$ cat config.mk
export PLATFORM = ihp-sg13g2
export DESIGN_NAME = load_store_unit_flat
export DESIGN_NICKNAME = d
export VERILOG_FILES = /design/src/rtl/riscv_lsu_pkg.sv /design/src/rtl/load_store_unit_if.sv /design/src/rtl/lsu_load_align.sv /design/src/rtl/load_store_unit.sv /design/src/flat_wrapper.sv
export SDC_FILE = /design/constraint.sdc
export NUM_CORES = 1
export LEC_CHECK = 0
export BUFFER_PORTS_ARGS = -buffer_cell sg13g2_buf_4
export CORE_MARGIN = 25
export CORE_UTILIZATION = 57
export DETAILED_ROUTE_END_ITERATION = 6
export PLACE_DENSITY = 0.95
export SYNTH_ARGS = -nofsm -noshare
export SYNTH_HDL_FRONTEND = slang
export SYNTH_SLANG_ARGS = --single-unit
$ cat constraint.sdc
create_clock -name clk -period 2.2 [get_ports clk]
set_input_delay 0.22 -clock clk [delete_from_list [all_inputs] [get_ports clk]]
set_output_delay 0.22 -clock clk [all_outputs]
set_load 0.03 [all_outputs]
$ cat src/rtl/riscv_lsu_pkg.sv
// Shared types and constants for the load/store unit.
// Holds FSM states, funct3 encodings and lane count.
package riscv_lsu_pkg;

    localparam int LSU_DATA_WIDTH = 32;
    localparam int BE_WIDTH       = LSU_DATA_WIDTH / 8;

    localparam logic [2:0] F3_B  = 3'b000;
    localparam logic [2:0] F3_H  = 3'b001;
    localparam logic [2:0] F3_W  = 3'b010;
    localparam logic [2:0] F3_BU = 3'b100;
    localparam logic [2:0] F3_HU = 3'b101;

    typedef enum logic [1:0] {
        IDLE,
        REQ,
        WAIT_R,
        DONE
    } lsu_state_t;

endpackage

$ cat src/rtl/load_store_unit_if.sv
// Data-memory bus: req/gnt request phase, rvalid response.
// master = load/store unit, slave = memory.
interface load_store_unit_if #(
    parameter int ADDR_WIDTH = 32,
    parameter int DATA_WIDTH = 32
);

    logic                    req;
    logic                    we;
    logic [ADDR_WIDTH-1:0]   addr;
    logic [DATA_WIDTH/8-1:0] be;
    logic [DATA_WIDTH-1:0]   wdata;
    logic                    gnt;
    logic                    rvalid;
    logic [DATA_WIDTH-1:0]   rdata;

    modport master (
        output req, we, addr, be, wdata,
        input  gnt, rvalid, rdata
    );

    modport slave (
        input  req, we, addr, be, wdata,
        output gnt, rvalid, rdata
    );

endinterface

$ cat src/rtl/lsu_load_align.sv
// Load data alignment: shift the bus word down to the
// addressed lane and sign/zero-extend to full width.
module lsu_load_align
    import riscv_lsu_pkg::*;
#(
    parameter int DATA_WIDTH = 32
) (
    input  logic [DATA_WIDTH-1:0] word,
    input  logic [1:0]            offset,
    input  logic [2:0]            funct3,
    output logic [DATA_WIDTH-1:0] data
);

    logic [DATA_WIDTH-1:0] shifted;

    assign shifted = word >> {offset, 3'b000};

    always_comb begin
        data = shifted;
        unique case (funct3)
            F3_B:  data = {{(DATA_WIDTH-8){shifted[7]}}, shifted[7:0]};
            F3_H:  data = {{(DATA_WIDTH-16){shifted[15]}}, shifted[15:0]};
            F3_BU: data = {{(DATA_WIDTH-8){1'b0}}, shifted[7:0]};
            F3_HU: data = {{(DATA_WIDTH-16){1'b0}}, shifted[15:0]};
            default: data = shifted;
        endcase
    end

endmodule

$ cat src/rtl/load_store_unit.sv
// Data-memory stage: sized loads/stores over a req/gnt/rvalid
// bus, stalling the core while an access is outstanding.
module load_store_unit
    import riscv_lsu_pkg::*;
#(
    parameter int DATA_WIDTH = 32,
    parameter int ADDR_WIDTH = 32
) (
    input  logic                  clk,
    input  logic                  rst_n,
    input  logic                  mem_read,
    input  logic                  mem_write,
    input  logic [2:0]            funct3,
    input  logic [ADDR_WIDTH-1:0] addr,
    input  logic [DATA_WIDTH-1:0] wdata,
    output logic [DATA_WIDTH-1:0] rdata,
    output logic                  busy,
    output logic                  done,
    output logic                  err,
    load_store_unit_if.master     bus
);

    lsu_state_t state_q, state_d;

    logic                  any_req;
    logic                  f3_bad;
    logic                  misalign;
    logic                  bad;
    logic                  idle;
    logic                  start;
    logic [BE_WIDTH-1:0]   be_d;
    logic [DATA_WIDTH-1:0] wdata_d;
    logic [DATA_WIDTH-1:0] load_data;

    logic [ADDR_WIDTH-1:0] addr_q;
    logic                  we_q;
    logic [BE_WIDTH-1:0]   be_q;
    logic [DATA_WIDTH-1:0] wdata_q;
    logic [1:0]            off_q;
    logic [2:0]            f3_q;
    logic [DATA_WIDTH-1:0] rdata_q;

    assign any_req = mem_read | mem_write;
    assign idle    = (state_q == IDLE);

    // Unsigned encodings only make sense for loads.
    always_comb begin
        f3_bad = 1'b1;
        unique case (funct3)
            F3_B, F3_H, F3_W: f3_bad = 1'b0;
            F3_BU, F3_HU:     f3_bad = mem_write;
            default:          f3_bad = 1'b1;
        endcase
    end

    assign misalign = ((funct3[1:0] == 2'b01) & addr[0])
                    | ((funct3[1:0] == 2'b10) & (addr[1:0] != 2'b00));

    assign bad   = (mem_read & mem_write) | f3_bad | misalign;
    assign err   = any_req & idle & bad;
    assign start = any_req & idle & ~bad;

    always_comb begin
        be_d    = '1;
        wdata_d = wdata;
        unique case (funct3[1:0])
            2'b00: begin
                be_d    = BE_WIDTH'(1) << addr[1:0];
                wdata_d = {4{wdata[7:0]}};
            end
            2'b01: begin
                be_d    = BE_WIDTH'(3) << addr[1:0];
                wdata_d = {2{wdata[15:0]}};
            end
            default: begin
                be_d    = '1;
                wdata_d = wdata;
            end
        endcase
    end

    always_comb begin
        state_d = state_q;
        unique case (state_q)
            IDLE:    if (start) state_d = REQ;
            REQ:     if (bus.gnt) state_d = we_q ? DONE : WAIT_R;
            WAIT_R:  if (bus.rvalid) state_d = DONE;
            DONE:    state_d = IDLE;
            default: state_d = IDLE;
        endcase
    end

    always_ff @(posedge clk) begin
        if (!rst_n) state_q <= IDLE;
        else        state_q <= state_d;
    end

    lsu_load_align #(
        .DATA_WIDTH(DATA_WIDTH)
    ) u_align (
        .word  (bus.rdata),
        .offset(off_q),
        .funct3(f3_q),
        .data  (load_data)
    );

    always_ff @(posedge clk) begin
        if (!rst_n) begin
            addr_q  <= '0;
            we_q    <= 1'b0;
            be_q    <= '0;
            wdata_q <= '0;
            off_q   <= '0;
            f3_q    <= '0;
            rdata_q <= '0;
        end else begin
            if (start) begin
                addr_q  <= {addr[ADDR_WIDTH-1:2], 2'b00};
                we_q    <= mem_write;
                be_q    <= be_d;
                wdata_q <= wdata_d;
                off_q   <= addr[1:0];
                f3_q    <= funct3;
            end
            if ((state_q == WAIT_R) && bus.rvalid)
                rdata_q <= load_data;
        end
    end

    assign busy      = start | (state_q == REQ) | (state_q == WAIT_R);
    assign done      = (state_q == DONE);
    assign rdata     = rdata_q;
    assign bus.req   = (state_q == REQ);
    assign bus.we    = we_q;
    assign bus.addr  = addr_q;
    assign bus.be    = be_q;
    assign bus.wdata = wdata_q;

endmodule

$ cat src/flat_wrapper.sv
// flat-port wrapper written by rule: the top's interface ports become plain ports
module load_store_unit_flat import riscv_lsu_pkg::*;
#(
    parameter int DATA_WIDTH = 32,
    parameter int ADDR_WIDTH = 32
)
  (clk, rst_n, mem_read, mem_write, funct3, addr, wdata, rdata, busy, done, err, bus_req, bus_we, bus_addr, bus_be, bus_wdata, bus_gnt, bus_rvalid, bus_rdata);
  load_store_unit_if #(.ADDR_WIDTH(ADDR_WIDTH), .DATA_WIDTH(DATA_WIDTH)) bus_i ();
  input  logic clk;
  input  logic rst_n;
  input  logic mem_read;
  input  logic mem_write;
  input  logic [2:0] funct3;
  input  logic [ADDR_WIDTH-1:0] addr;
  input  logic [DATA_WIDTH-1:0] wdata;
  output logic [DATA_WIDTH-1:0] rdata;
  output logic busy;
  output logic done;
  output logic err;
  output wire logic [$bits(bus_i.req)-1:0] bus_req;
  output wire logic [$bits(bus_i.we)-1:0] bus_we;
  output wire logic [$bits(bus_i.addr)-1:0] bus_addr;
  output wire logic [$bits(bus_i.be)-1:0] bus_be;
  output wire logic [$bits(bus_i.wdata)-1:0] bus_wdata;
  input wire logic [$bits(bus_i.gnt)-1:0] bus_gnt;
  input wire logic [$bits(bus_i.rvalid)-1:0] bus_rvalid;
  input wire logic [$bits(bus_i.rdata)-1:0] bus_rdata;
  assign bus_req = bus_i.req;
  assign bus_we = bus_i.we;
  assign bus_addr = bus_i.addr;
  assign bus_be = bus_i.be;
  assign bus_wdata = bus_i.wdata;
  assign bus_i.gnt = bus_gnt;
  assign bus_i.rvalid = bus_rvalid;
  assign bus_i.rdata = bus_rdata;
  load_store_unit #(.DATA_WIDTH(DATA_WIDTH), .ADDR_WIDTH(ADDR_WIDTH)) u_core (.clk(clk), .rst_n(rst_n), .mem_read(mem_read), .mem_write(mem_write), .funct3(funct3), .addr(addr), .wdata(wdata), .rdata(rdata), .busy(busy), .done(done), .err(err), .bus(bus_i));
endmodule
==> run_results.csv, run 1 <==
group,metric,value,unit
status,outcome,"finished, violations left",
status,violations,"max-fanout violations",
clocking,postCtsSetupBuffers,0,
timing,fmax,0.6641,GHz
setup_path,critPathCaptureType,"primary output",
detailed_routing,vias,5296,
setup_path,path_cells,"nor2_2, o21ai_1, or4_1, o21ai_1, buf_4",
synth,yosysTopAreaCell,"dfrbpq_1",
global_routing,grt_pass1_vias,5377,
power,vdd_drop_max,4.537,mV
timing,setup_viol,0,
clocking,clk_latency,0.29,ns
synth,yosysWarnings,1,
timing,hold_violations,0,
detailed_routing,wirelength,28090,um
setup_path,crit_buf_inv,1,
clocking,h-tree-depth,4,
floorplanning,die_y,189.9,um
setup_path,cp.required,1.98,ns
detailed_routing,firstDrtPassIters,4,
floorplanning,core-area,18940,um2
final_layout,nFillCells,713,
global_routing,antenna_found_initial,0,
timing,totalNegativeSetupSlack,0,ns
detailed_routing,drt-vias-per-instance,5.494,
setup_path,critPathKind,"flop to primary output",
power,power.total,5166,uW
final_layout,diodes,0,
power,power_leakage,0.3656,uW
detailed_routing,post_drt_wl_per_cell,29.14,um
timing,slew_viol_final,0,
final_layout,area_growth,37.49,%
floorplanning,die_area,36050,um2
floorplanning,std_cell_rows,36,
clocking,postCtsResizedCells,0,
clocking,ctsHoldBuffers,0,
timing,rsz0062_at_grt,"false",
global_routing,grt_max_degree,17,
setup_path,crit_fanout,8,
setup_path,slowest_stage,"or4_1",
setup_path,critPathMaxStageDelay,0.33,ns
clocking,clock-sinks,106,
synth,synth_area,11150,um2
clocking,cts_tree,"done",
floorplanning,chipWidth,189.9,um
timing,slew-limit-headroom,0.8513,
global_routing,grt_usage,0.1016,
floorplanning,pin_count,210,
detailed_routing,drtIter0Drc,352,
synth,synth_ff_type,"dfrbpq_1",
clocking,clk_pin_slew,0.03,ns
hold_path,hold_class,"input pin to flop",
final_layout,multi_input_area,5080,um2
timing,period_share,0.6845,
synth,ys_top_cells_by_area,"dfrbpq_1 47%, mux2_1 18%, and2_1 9.4%",
clocking,cts_root_buffer,"buf_8",
floorplanning,tap_cells,0,
setup_path,critical_path.top_delay_family,"simple AND/OR/NAND/NOR gates",
clocking,clockBufferDepth,2,
synth,ys_seq_elements,106,
setup_path,crit_top_cell,"o21ai_1",
setup_path,cp-start-kind,"flop",
final_layout,nets,1065,
place,gp_congestion,0.6078,
timing,min_period,1.506,ns
timing,worst-slew-pin-transition,0.3730,ns
global_routing,grt_overflow,0,
synth,yosysMostFrequentCell,"and2_1",
synth,postSynthCellCount,620,
flow_run,maxCapViolCount,0,
final_layout,regArea,5193,um2
synth,yosys.cell_types.count,33,
global_routing,grt_pass1_wl,40820,um
floorplanning,initial_core_util,0.5886,
setup_path,cp_data_arrival_time,1.29,ns
synth,synth-seq-area-share,0.4658,
synth,synth.avg_cell_area,17.98,um2
place,dp_hpwl,23120,um
detailed_routing,final_antenna_net_count,0,
detailed_routing,drc,0,
power,power_density,337.0,nW/um2
clocking,numCtsBuffers,17,
final_layout,drive_gt1_frac,0.2448,
place,port_buffers,207,
timing,finClkSkew,0.006262,ns
synth,synth_top_cell_area_share,0.4658,
synth,synth_common_cells,"116 x and2_1, 112 x mux2_1, 106 x dfrbpq_1",
timing,drv_fanout,1,
through the flow:
stage | cells | area (um2) | setup WS (ns) | utilization | hold WS [ns]
after CTS | 964 | 15330 | 0.6690 | 0.8093 | 0.08852
after detailed placement | 941 | 14550 | 0.6522 | 0.7680 | 0.2952
after global placement | 941 | 14550 | 0.7009 | 0.7680 | 0.2881
after floorplan | 726 | 11920 | 1.065 | - | 0.3219
final | 964 | 15330 | 0.6941 | 0.8093 | 0.1060
after global routing | 964 | 15330 | 0.5893 | 0.8093 | 0.09630
cell type report:
class,count,area share
Clock buffer,17,0.04888
Clock inverter,6,0.002130
Inverter,6,0.002249
Multi-Input combinational cell,452,0.3314
Sequential cell,106,0.3387
Tie cell,108,0.05113
Timing Repair Buffer,269,0.2255
placed cells by master, fill, tap and decap left out, types with 3 or more instances in the layout:
master,n
a22oi_1,8
buf_1,61
nand2_1,71
inv_1,11
and2_1,116
nor2b_1,12
dfrbpq_1,106
nor2_2,3
mux2_1,112
nor2_1,10
o21ai_1,44
tiehi,106
nand3_1,3
a21oi_1,57
buf_4,207
buf_16,16
cell families after synthesis:
kind of cell	share of synthesized area
simple gates	0.1761
flops	0.4658
mux	0.1857
compound gates	0.09257
other cells	0.001302
xor+xnor	0.001302
buf+inv	0.07730
power breakdown:
part           internal, uW  switching [uW]
Sequential             2740            42.3
Clock                  1100             569
Combinational           365             358
Total                  4200             969
worst paths after layout:
check / to / slack (ns) / start / cells after the start
worst max-delay path: busy / 0.69 / u_core.state_q[1]$_SDFFE_PN0P_ / 5
worst min-delay path: u_core.rdata[27]$_SDFFE_PN0P_ / 0.11 / bus_rdata[27] / 3
worst max register to register: u_core.bus.addr[20]$_SDFFE_PN0P_ / 0.71 / u_core.state_q[1]$_SDFFE_PN0P_ / 6
worst min register to register: u_core.rdata[6]$_SDFFE_PN0P_ / 0.30 / u_core.rdata[6]$_SDFFE_PN0P_ / 2
worst reg2reg max path, delay by kind of cell (launching register included):
kind	cells	stage delay [ns]
AND/OR/NAND/NOR	2	0.42
buffers and inverters	2	0.41
multiplexers	1	0.22
flip-flops	1	0.21
AO/OA/AOI/OAI	1	0.12
sequential cells by signal, indices dropped and copies added, names as in the netlist:
register,flops
u_core.bus.addr,30
u_core.bus.be,4
u_core.bus.wdata,32
u_core.bus.we,1
u_core.f3_q,3
u_core.off_q,2
u_core.rdata,32
u_core.state_q,2
metal layers:
layer | vias up | share of wire | global-route usage | wire, um
Metal1 | 2744 | - | - | -
Metal2 | 2422 | 0.54 | 0.2584 | 15150
Metal3 | 130 | 0.44 | 0.1583 | 12290
Metal4 | 0 | 0.023 | 0.0006153 | 658
Metal5 | - | 0 | 0 | 0
(Power assumes the default switching activity.)
==> run 2, diff against run 1 <==
- CORE_UTILIZATION: 57 -> 48
- PLACE_DENSITY: 0.95 -> 0.9
- clock period: 2.2 -> 1.35 ns (I/O delays scaled with it)
==> run 2 against run 1 <==
The flow still finishes with violations (max-fanout violations). Register-to-register slack got worse by 0.65 ns. Hold slack got worse by 0.080 ns. Combinational power increased by 66%. Clock-buffer cell count unchanged. Global-route usage decreased by 1.5 points. Largest cell class unchanged.
==> run_results.csv, run 2 (same netlist as run 1, synthesis figures left out) <==
group,metric,value,unit
detailed_routing,drt-vias-per-instance,5.270,
timing,period_share,0.9592,
clocking,clock-sinks,106,
global_routing,grt_overflow,0,
timing,min_period,1.295,ns
timing,worst-slew-pin-transition,0.3205,ns
place,port_buffers,207,
detailed_routing,drtIter0Drc,259,
clocking,clk_pin_slew,0.03,ns
final_layout,fin_util,0.6952,
setup_path,cp_data_arrival_time,1.16,ns
timing,slew_viol_final,0,
final_layout,fin_area,15550,um2
clocking,numCtsBuffers,17,
floorplanning,initial_core_util,0.4986,
timing,fmax,0.7722,GHz
power,power.total,8407,uW
global_routing,grt_pass1_wl,40260,um
setup_path,slowest_stage,"or4_1",
power,power_density,540.8,nW/um2
final_layout,area_growth,39.43,%
place,dp_hpwl,22850,um
timing,setup_viol,0,
setup_path,crit_top_cell,"o21ai_1",
power,clock_power_share,0.319,
clocking,clk_latency,0.29,ns
setup_path,path_cells,"nor2_2, o21ai_1, or4_1, o21ai_1, buf_4",
power,vdd_drop_max,24.94,mV
detailed_routing,metal3_length,12540,um
final_layout,nets,1086,
global_routing,grt_max_degree,17,
setup_path,cp.required,1.22,ns
detailed_routing,wl_metal4,659,um
setup_path,critPathMaxStageDelay,0.29,ns
floorplanning,pin_count,210,
detailed_routing,final_antenna_net_count,0,
timing,hold_violations,0,
final_layout,drive_gt1_frac,0.2558,
detailed_routing,vias,5191,
flow_run,maxCapViolCount,0,
detailed_routing,wirelength,27130,um
setup_path,critPathCaptureType,"primary output",
floorplanning,core-area,22360,um2
global_routing,antenna_found_initial,0,
floorplanning,die_y,202.4,um
status,violations,"max-fanout violations",
timing,slew-limit-headroom,0.8722,
clocking,h-tree-depth,4,
power,seq_power_share,0.538,
power,power_leakage,0.5565,uW
global_routing,grt_pass1_vias,5416,
final_layout,stdcell_count,985,
power,p_sw_frac,0.1830,
final_layout,final_common_cell,"buf_4",
power,netSwitchingPower,1539,uW
power,power.internal,6868,uW
timing,drv_fanout,1,
clocking,clockBufferDepth,2,
detailed_routing,wl_metal2,13930,um
clocking,cts_root_buffer,"buf_8",
detailed_routing,firstDrtPassIters,4,
clocking,cts_tree,"done",
setup_path,cp-start-kind,"flop",
power,comb_power_share,0.143,
floorplanning,tap_cells,0,
status,outcome,"finished, violations left",
place,gp_congestion,0.5988,
detailed_routing,post_drt_wl_per_cell,27.54,um
detailed_routing,drc,0,
global_routing,grt_usage,0.08689,
timing,finClkSkew,0.003612,ns
floorplanning,chipWidth,202.4,um
setup_path,crit_fanout,3,
floorplanning,die_area,40970,um2
hold_path,hold_class,"input pin to flop",
place,placed_cells,948,
final_layout,diodes,0,
place,place_area,14660,um2
timing,holdWs,0.02643,ns
final_layout,layout_common_cells,"208 x buf_4, 116 x and2_1, 112 x mux2_1, 106 x tiehi, 104 x dfrbpq_1",
setup_path,critPathKind,"flop to primary output",
timing,rsz0062_at_grt,"true",
floorplanning,std_cell_rows,39,
-- run 2: cell count changes in the layout (fill, tap and decap cells not counted), sizes merged --
cell,delta
buf,+21
-- run 2: critical path: cells and delay by family (launching register included) --
| family | cells | cell delay, ns |
|---|---|---|
| AOI/OAI and AO/OA | 2 | 0.18 |
| buffers and inverters | 1 | 0.15 |
| DFF | 1 | 0.19 |
| and+or+nand+nor | 2 | 0.37 |
-- run 2: cell type report --
class | instances | area (um2)
repair buffers | 290 | 3669
flip-flops and latches | 106 | 5196
clock inverters | 6 | 32.66
inverters | 6 | 34.47
fillers | 1036 | 6815
tie cells | 108 | 783.8
multi-input cells | 452 | 5080
clock buffers | 17 | 749.3
-- run 2: timing repair --
item                                    CTS  global route
resized for setup                         0             2
setup buffers                             0            14
endpoints found under the setup margin    0             1
hold buffers                              0             0
-- run 2: stage by stage --
step                setup slack [ns]  setup TNS, ns
global route                -0.02558       -0.02558
floorplan                     0.3708              0
detailed placement           0.07903              0
CTS                         0.004928              0
global placement              0.1193              0
finish                       0.05506              0
-- run 2: final timing paths --
check,from,endpoint,slack (ns),depth (start not counted)
max,u_core.state_q[0]$_SDFFE_PN0P_,busy,0.06,5
min reg2reg,u_core.rdata[4]$_SDFFE_PN0P_,u_core.rdata[4]$_SDFFE_PN0P_,0.30,2
min,bus_rdata[27],u_core.rdata[27]$_SDFFE_PN0P_,0.03,3
max reg2reg,u_core.state_q[0]$_SDFFE_PN0P_,u_core.bus.addr[16]$_SDFFE_PN0P_,0.06,7
-- run 2: power groups by stage --
stage | sequential, uW | clock (uW) | combinational, uW
detailed placement | 4560 | 0 | 1180
global route | 4540 | 2830 | 1290
finish | 4520 | 2680 | 1200
CTS | 4530 | 2730 | 1190
floorplan | 4670 | 0 | 629
global placement | 4560 | 0 | 1160
-- run 2: routing by layer --
metal,share of wire,vias to the layer above,global-route usage
Metal3,0.46,107,0.1429
Metal5,0,-,0
Metal4,0.024,0,0.0006335
Metal1,-,2786,-
Metal2,0.51,2298,0.2111
==> run 3, diff against run 2 <==
- CORE_ASPECT_RATIO: not set -> 1.5
- GPL_ROUTABILITY_DRIVEN: not set -> 0
- SYNTH_HIERARCHICAL: not set -> 1
==> run 3 against run 2 <==
The flow still finishes with violations (max-fanout violations). Sequential cell count unchanged. Final area increased by 2.2%. Global-route usage increased by 0.36 points. Clock skew is 0.0013 ns higher. Critical path depth rose by 2. Largest cell class is now multi-input gates. Non-clock buffer count is 4 lower. Sequential power barely moved. Synthesized cell count rose by 4.0%. Clock power hardly changed. Via count increased by 4.7%. Critical path type is now flop to flop.
==> run_results.csv, run 3 <==
group,metric,value,unit
clocking,clk_pin_slew,0.03,ns
synth,yosysMostFrequentCell,"and2_1",
timing,period_share,0.9820,
detailed_routing,firstDrtPassIters,5,
final_layout,final_common_cell,"buf_4",
detailed_routing,post_drt_wl_per_cell,27.70,um
timing,fmax,0.7543,GHz
clocking,clk_latency,0.30,ns
setup_path,critPathKind,"flop to flop",
floorplanning,initial_core_util,0.4874,
floorplanning,chipWidth,174.9,um
place,port_buffers,207,
synth,yosys.cell_types.count,27,
final_layout,diodes,0,
final_layout,stdcell_count,1008,
final_layout,area_growth,41.61,%
detailed_routing,drt-vias-per-instance,5.393,
clocking,numCtsBuffers,17,
clocking,h-tree-depth,4,
setup_path,critPathCaptureType,"flop",
synth,yosysTopAreaCell,"dfrbpq_1",
timing,drv_fanout,1,
global_routing,grt_usage,0.09047,
power,power_density,544.1,nW/um2
power,vdd_drop_max,12.18,mV
timing,fin_ws,0.02434,ns
clocking,clock-sinks,106,
global_routing,grt_pass1_vias,5495,
place,dp_hpwl,23460,um
final_layout,drive_gt1_frac,0.2609,
timing,worst-slew-pin-transition,0.3598,ns
clocking,cts_root_buffer,"buf_8",
floorplanning,die_area,41490,um2
synth,synth.avg_cell_area,17.40,um2
floorplanning,die_y,237.3,um
global_routing,grt_overflow,0,
synth,synth-seq-area-share,0.4627,
timing,finClkSkew,0.004956,ns
timing,slew-limit-headroom,0.8565,
place,place_ws,0.03025,ns
status,violations,"max-fanout violations",
floorplanning,tap_cells,0,
synth,synth_area,11220,um2
detailed_routing,wirelength,27920,um
detailed_routing,drc,0,
place,placed_cells,979,
synth,yosysWarnings,5,
setup_path,crit_fanout,8,
power,power_leakage,0.5824,uW
detailed_routing,final_antenna_net_count,0,
global_routing,antenna_found_initial,0,
synth,synth_common_cells,"149 x and2_1, 123 x mux2_1, 106 x dfrbpq_1",
setup_path,cp.required,1.53,ns
timing,hold_violations,0,
floorplanning,pin_count,210,
synth,ys_top_cells_by_area,"dfrbpq_1 46%, mux2_1 20%, and2_1 12%",
clocking,cts_tree,"done",
timing,slew_viol_final,0,
synth,postSynthCellCount,645,
setup_path,cp-start-kind,"flop",
floorplanning,std_cell_rows,49,
hold_path,hold_class,"input pin to flop",
global_routing,grt_max_degree,17,
final_layout,nets,1109,
synth,synth_top_cell_area_share,0.4627,
timing,holdWs,0.04697,ns
final_layout,nFillCells,1061,
flow_run,maxCapViolCount,0,
detailed_routing,drtIter0Drc,331,
clocking,ctsHoldBuffers,0,
synth,ys_seq_elements,106,
setup_path,cp_data_arrival_time,1.51,ns
final_layout,layout_common_cells,"211 x buf_4, 149 x and2_1, 123 x mux2_1, 106 x tiehi, 105 x dfrbpq_1",
clocking,clockBufferDepth,2,
floorplanning,core-area,23030,um2
timing,min_period,1.326,ns
timing,setup_viol,0,
synth,synth_ff_type,"dfrbpq_1",
global_routing,grt_pass1_wl,41190,um
detailed_routing,vias,5436,
status,outcome,"finished, violations left",
[run 3: cell types whose count changed in the layout (fill, tap and decap cells not counted), sizes merged, moves of 3 or more]
cell / previous run / this run
and2: 117 / 149
nand2: 71 / 57
nor2b: 14 / 28
o21ai: 44 / 32
mux2: 112 / 123
nor2: 13 / 23
a22oi: 8 / 1
buf: 307 / 303
nand3: 3 / 0
[run 3: kinds of logic after synthesis]
family | synth area share
compound gates | 0.07630
buf+inv | 0.05512
flops | 0.4627
simple gates | 0.2058
other cells | 0.001293
mux | 0.1988
[run 3: layout make-up]
| type | count | area [um2] | share of cell area |
|---|---|---|---|
| clock buffers | 17 | 749.3 | 0.04715 |
| clock inverters | 6 | 32.66 | 0.002055 |
| inverters | 5 | 27.22 | 0.001712 |
| multi-input cells | 480 | 5409 | 0.3403 |
| flip-flops and latches | 106 | 5195 | 0.3268 |
| tie cells | 108 | 783.8 | 0.04932 |
| repair buffers | 286 | 3698 | 0.2326 |
[run 3: worst max-delay path: stages, from the launching register on]
cell and delay (ns):
dfrbpq_1 0.21, mux2_1 0.17, mux2_1 0.13, a221oi_1 0.22, buf_2 0.20, o21ai_1 0.07, mux2_1 0.14, and2_1 0.08
[run 3: power by group]
| part | internal (uW) | switching (uW) |
|---|---|---|
| clock network | 1790 | 894 |
| registers | 4480 | 65.1 |
| logic | 717 | 704 |
[run 3: stage by stage]
step	area [um2]	power (uW)	utilization	setup TNS, ns
4_1_cts	15810	8674	0.6866	0
6_report	15890	8648	0.6903	0
3_5_place_dp	15020	5973	0.6523	0
5_1_grt	15890	8938	0.6903	-0.06514
2_1_floorplan	11990	5443	-	0
3_3_place_gp	15020	5946	0.6523	0
[run 3: path summary, 6_finish.rpt]
kind                                               startpoint                        endpoint  slack (ns)  cells after the start
worst max-delay path             u_core/off_q[0]$_SDFFE_PN0P_   u_core/rdata[19]$_SDFFE_PN0P_        0.02                      7
worst min register to register  u_core/bus.be[0]$_SDFFE_PN0P_   u_core/bus.be[0]$_SDFFE_PN0P_        0.30                      2
worst max register to register   u_core/off_q[0]$_SDFFE_PN0P_   u_core/rdata[19]$_SDFFE_PN0P_        0.02                      7
worst min-delay path                                  bus_gnt  u_core/state_q[1]$_SDFFE_PN0P_        0.05                      3
[run 3: routing by layer]
layer / wire length (um) / up-vias / global-route usage
Metal1: - / 2844 / -
Metal2: 15620 / 2429 / 0.2481
Metal3: 11210 / 163 / 0.1272
Metal4: 1093 / 0 / 0.001637
Metal5: 0 / - / 0
[run 3: repair_timing]
action | CTS | global route
resized for setup | 0 | 12
setup buffers | 1 | 5
pin swaps | 0 | 3
setup endpoints to repair | 1 | 44
